===== src/rtl/mem_wb_stage.sv =====
// MEM stage with wait-state data memory and the MEM/WB pipeline register.
// Stall holds upstream stages while a load/store is in flight; WB sees bubbles meanwhile.
module mem_wb_stage #(
  parameter int DEPTH_WORDS = 64,
  parameter int MEM_LATENCY = 2
) (
  input  logic        clk,
  input  logic        reset,
  input  logic        MemReadM,
  input  logic        MemWriteM,
  input  logic        MemtoRegM,
  input  logic        RegWriteM,
  input  logic [31:0] ALUResultAddrM,
  input  logic [31:0] DataWriteInM,
  input  logic [4:0]  RegisterDstM,
  output logic        Stall,
  output logic        RegWriteW,
  output logic        MemtoRegW,
  output logic [31:0] ReadDataW,
  output logic [31:0] ALUResultW,
  output logic [4:0]  RegisterDstW
);
  localparam int AW = $clog2(DEPTH_WORDS);
  localparam logic [3:0] LAT_M1 = 4'((MEM_LATENCY == 0) ? 0 : MEM_LATENCY - 1);

  typedef enum logic {IDLE, WAIT} state_e;

  state_e          state_q, state_d;
  logic [3:0]      cnt_q, cnt_d;
  logic            complete;
  logic            access;
  logic [AW-1:0]   idx;
  logic [31:0]     mem_q [DEPTH_WORDS];

  assign access = MemReadM | MemWriteM;
  assign idx    = ALUResultAddrM[AW+1:2];

  always_comb begin
    state_d  = state_q;
    cnt_d    = cnt_q;
    Stall    = 1'b0;
    complete = 1'b0;
    case (state_q)
      IDLE: begin
        if (access && MEM_LATENCY != 0) begin
          Stall   = 1'b1;
          state_d = WAIT;
          cnt_d   = LAT_M1;
        end else begin
          complete = 1'b1;
        end
      end
      WAIT: begin
        if (cnt_q != 4'd0) begin
          Stall = 1'b1;
          cnt_d = cnt_q - 4'd1;
        end else begin
          complete = 1'b1;
          state_d  = IDLE;
        end
      end
      default: state_d = IDLE;
    endcase
    // Reset aborts any access in flight, including a pending store.
    if (reset) begin
      Stall    = 1'b0;
      complete = 1'b0;
      state_d  = IDLE;
      cnt_d    = 4'd0;
    end
  end

  always_ff @(posedge clk) begin
    if (reset) begin
      state_q <= IDLE;
      cnt_q   <= 4'd0;
    end else begin
      state_q <= state_d;
      cnt_q   <= cnt_d;
    end
  end

  always_ff @(posedge clk) begin
    if (complete && MemWriteM) mem_q[idx] <= DataWriteInM;
  end

  // Anything that is neither reset nor completion is a stall cycle: push a bubble.
  always_ff @(posedge clk) begin
    if (complete) begin
      RegWriteW    <= RegWriteM;
      MemtoRegW    <= MemtoRegM;
      ALUResultW   <= ALUResultAddrM;
      RegisterDstW <= RegisterDstM;
      ReadDataW    <= (MemReadM && !MemWriteM) ? mem_q[idx] : 32'd0;
    end else begin
      RegWriteW    <= 1'b0;
      MemtoRegW    <= 1'b0;
      ALUResultW   <= 32'd0;
      RegisterDstW <= 5'd0;
      ReadDataW    <= 32'd0;
    end
  end
endmodule

===== config.mk =====
export PLATFORM = ihp-sg13g2
export DESIGN_NAME = mem_wb_stage
export DESIGN_NICKNAME = d
export VERILOG_FILES = /design/src/rtl/mem_wb_stage.sv
export SDC_FILE = /design/constraint.sdc
export NUM_CORES = 2
export LEC_CHECK = 0
export BUFFER_PORTS_ARGS = -buffer_cell sg13g2_buf_2
export CELL_PAD_IN_SITES_DETAIL_PLACEMENT = 0
export CELL_PAD_IN_SITES_GLOBAL_PLACEMENT = 1
export CORE_AREA = 22 22 700 703
export DETAILED_ROUTE_END_ITERATION = 8
export DIE_AREA = 0 0 722 725
export PLACE_DENSITY_LB_ADDON = 0.1
export SLEW_MARGIN = 20
export SYNTH_ARGS = -nofsm -noshare
export SYNTH_HDL_FRONTEND = slang
export SYNTH_SLANG_ARGS = --single-unit

===== constraint.sdc =====
create_clock -name clk -period 4.2 [get_ports clk]
set_clock_uncertainty 0.2 [all_clocks]
set_input_delay 1.26 -clock clk [delete_from_list [all_inputs] [get_ports clk]]
set_output_delay 1.26 -clock clk [all_outputs]
set_load 0.005 [all_outputs]

==> results.cfg <==
[floorplanning]
start_util_pct = 39.90
die_y_um = 725
num_io_pins = 147
die_area_um2 = 523500
taps = 0
core_area_um2 = 458600
rows = 179
die-width_um = 722

[route]
wirelength_um = 508700
drtIter0Drc = 3748
metal4_length_um = 13480
drc_errors = 0
vias = 64807
antenna_left = 0
drt_first_pass_iters = 5
vias_per_cell = 6.340
wl_per_cell_um = 49.76
wl_metal2_um = 249200
metal3_length_um = 245600

[timing]
finalCriticalPeriod_ps = 3548
layout_setup_ws_ps = 651.7
rsz0062_at_grt = false
final_max_slew_viol_count = 0
fin_tns_setup_ps = 0
holdWs_ps = 94.60
post-route-period-util_pct = 84.48
hold_violations = 0
tightest_slew_ps = 894.2
max_clock_freq_ghz = 0.2818
fanout_violations = 3
setup_viol = 0
relSlewSlack_pct = 64.34

[clock_tree]
clockRootBuffer = buf_16
cts.clk_slew.worst_paths_ps = 20
cts.sinks = 2124
insertion_delay_ps = 480
clockBufferDepth = 4
numCtsBuffers = 347
cts_tree = built
cts.repair.resized = 0
post-cts-setup-buffers = 0
hold_buffers = 0
htreeDepth = 6

[critical_path]
cp_data_arrival_time_ps = 3700
critPathLaunchType = primary input
critPathMaxFanout = 8
endpoint_kind = flop
worstPathRequired_ps = 4350
crit_type = primary input to flop

[min_path]
hold_class = flop to flop

[power_and_ir_drop]
peakVddDrop_mv = 3.373
power_mw = 50.51
powerDensity_nw_per_um2 = 234.9
power_leakage_nw = 16660

[final_layout]
drive_above_1_share_pct = 10.18
area_growth_pct = 17.52
regArea_um2 = 104100
multi_input_area_um2 = 65890
n_fill_cell = 25308
postLayoutCellArea_um2 = 215000
final_nets = 10260
fin_cells = 10222
post-route-util_pct = 46.89

[synth]
synth_ff_type = dfrbpq_1
postSynthAreaPerCell_um2 = 25.35
yosysSeqAreaShare_pct = 56.87
synthSimpleGateAreaFrac_pct = 2.830
yosysTopAreaCell = dfrbpq_1
synth_top_area_share_pct = 56.87
synth.area.top_cells = dfrbpq_1 (57%), mux2_1 (24%), buf_8 (2.7%)
synth_compound_area_share_pct = 6.398
synthCells = 7218
synth_warnings = 1
synth_cell_types = 38
synth_seq_cells = 2124
synth_area_um2 = 183000
muxShareOfSynthArea_pct = 26.78
synth_comb_area_leader = multiplexers
synth_xor_area_share_pct = 0

[place]
placed_area_um2 = 197900
gp_congestion = 0.4696
place_hpwl_um = 379300
post-place-cells = 9836
port_buffers = 146
dp_slack_ps = 167.7

[global_routing]
grt_pass1_wl_um = 688600
grt_pass1_vias = 69474
track_usage_pct = 12.20
grt_overflow = 0
antenna_found_initial = 9
grt_start_max_net_pins = 17

[run_status]
violations = max-fanout violations
status = finished, violations left

[run]
max_cap_viol_count = 0
flip-flops by register name, summed over array words and instances (netlist names):
name and flops:
ALUResultW 32, MemtoRegW 1, ReadDataW 32, RegWriteW 1, RegisterDstW 5, cnt_q 4, mem_q 2048, state_q 1
synthesized netlist by cell type (8+ instances only):
master    instances
nand2b_1         57
a21oi_2          30
inv_1            12
nor4_1           16
nor2_2           34
buf_2           152
mux4_1          110
a22oi_1         401
nor2_1          131
a21o_1           55
buf_1           274
and2_1           72
nand2_1          93
mux2_1         2469
o21ai_1         193
nor2b_1          23
nand3b_1          8
dfrbpq_1       2124
and3_1           17
and4_1           31
a221oi_1        188
buf_16           37
nand2_2          19
a21oi_1         192
nand3_1          34
or2_1            12
buf_8           212
buf_4           199
routing by layer:
metal	global-route usage, %	share of wire, %	vias up
Metal1	-	-	32006
Metal3	21.48	48	1229
Metal5	0	0.069	-
Metal2	27.42	49	31538
Metal4	0.4164	2.7	34
kinds of logic (layout without fill, tap and decap cells):
family / count (synthesis) / in the layout
AND/OR/NAND/NOR: 567 / 567
other: 1 / 2132
AO/OA/AOI/OAI: 1059 / 1059
flip-flops: 2124 / 2124
buffers and inverters: 888 / 1761
multiplexers: 2579 / 2579
path summary, 6_finish.rpt:
path	startpoint	depth (start not counted)	end	slack, ps
max	ALUResultAddrM[4]	7	mem_q[44][5]$_DFFE_PP_	650
min	cnt_q[3]$_SDFFE_PP0P_	2	cnt_q[3]$_SDFFE_PP0P_	90
max reg2reg	state_q$_DFF_P_	7	mem_q[39][30]$_DFFE_PP_	1070
min reg2reg	cnt_q[3]$_SDFFE_PP0P_	2	cnt_q[3]$_SDFFE_PP0P_	90
worst max-delay path: stages:
cell     delay, ps
buf_2          160
nor2b_1        590
and2_1         230
nand2_2        220
nor2_2         720
buf_2          310
mux2_1         190
power breakdown:
part           total, mW  internal [mW]  switching [mW]
Clock               19.8           13.1            6.72
Combinational       2.17          0.837            1.33
Sequential          28.5           28.3           0.226
layout make-up:
class	count	area share (%)
inverter	14	0.03882
sequential	2124	48.39
clock inverter	1	0.005063
timing repair buffer	1369	5.777
multi-input combinational	4205	30.64
tie	2124	7.169
antenna	8	0.02025
clock buffer	377	7.953
cell usage in the layout (no fill, tap or decap), types with 30 or more instances in the layout:
cell type | synthesis | routed
nand2_1 | 93 | 93
a21oi_1 | 192 | 192
buf_2 | 152 | 414
o21ai_1 | 193 | 193
tiehi | 1 | 2124
and2_1 | 72 | 72
mux4_1 | 110 | 110
buf_8 | 212 | 52
a21oi_2 | 30 | 30
nor2_1 | 131 | 131
nand2b_1 | 57 | 57
buf_4 | 199 | 101
dfrbpq_1 | 2124 | 2124
buf_16 | 37 | 381
a221oi_1 | 188 | 188
and4_1 | 31 | 31
nand3_1 | 34 | 34
a21o_1 | 55 | 55
buf_1 | 274 | 798
nor2_2 | 34 | 34
a22oi_1 | 401 | 401
mux2_1 | 2469 | 2469
Note: power is estimated with default switching activity, not from simulation.
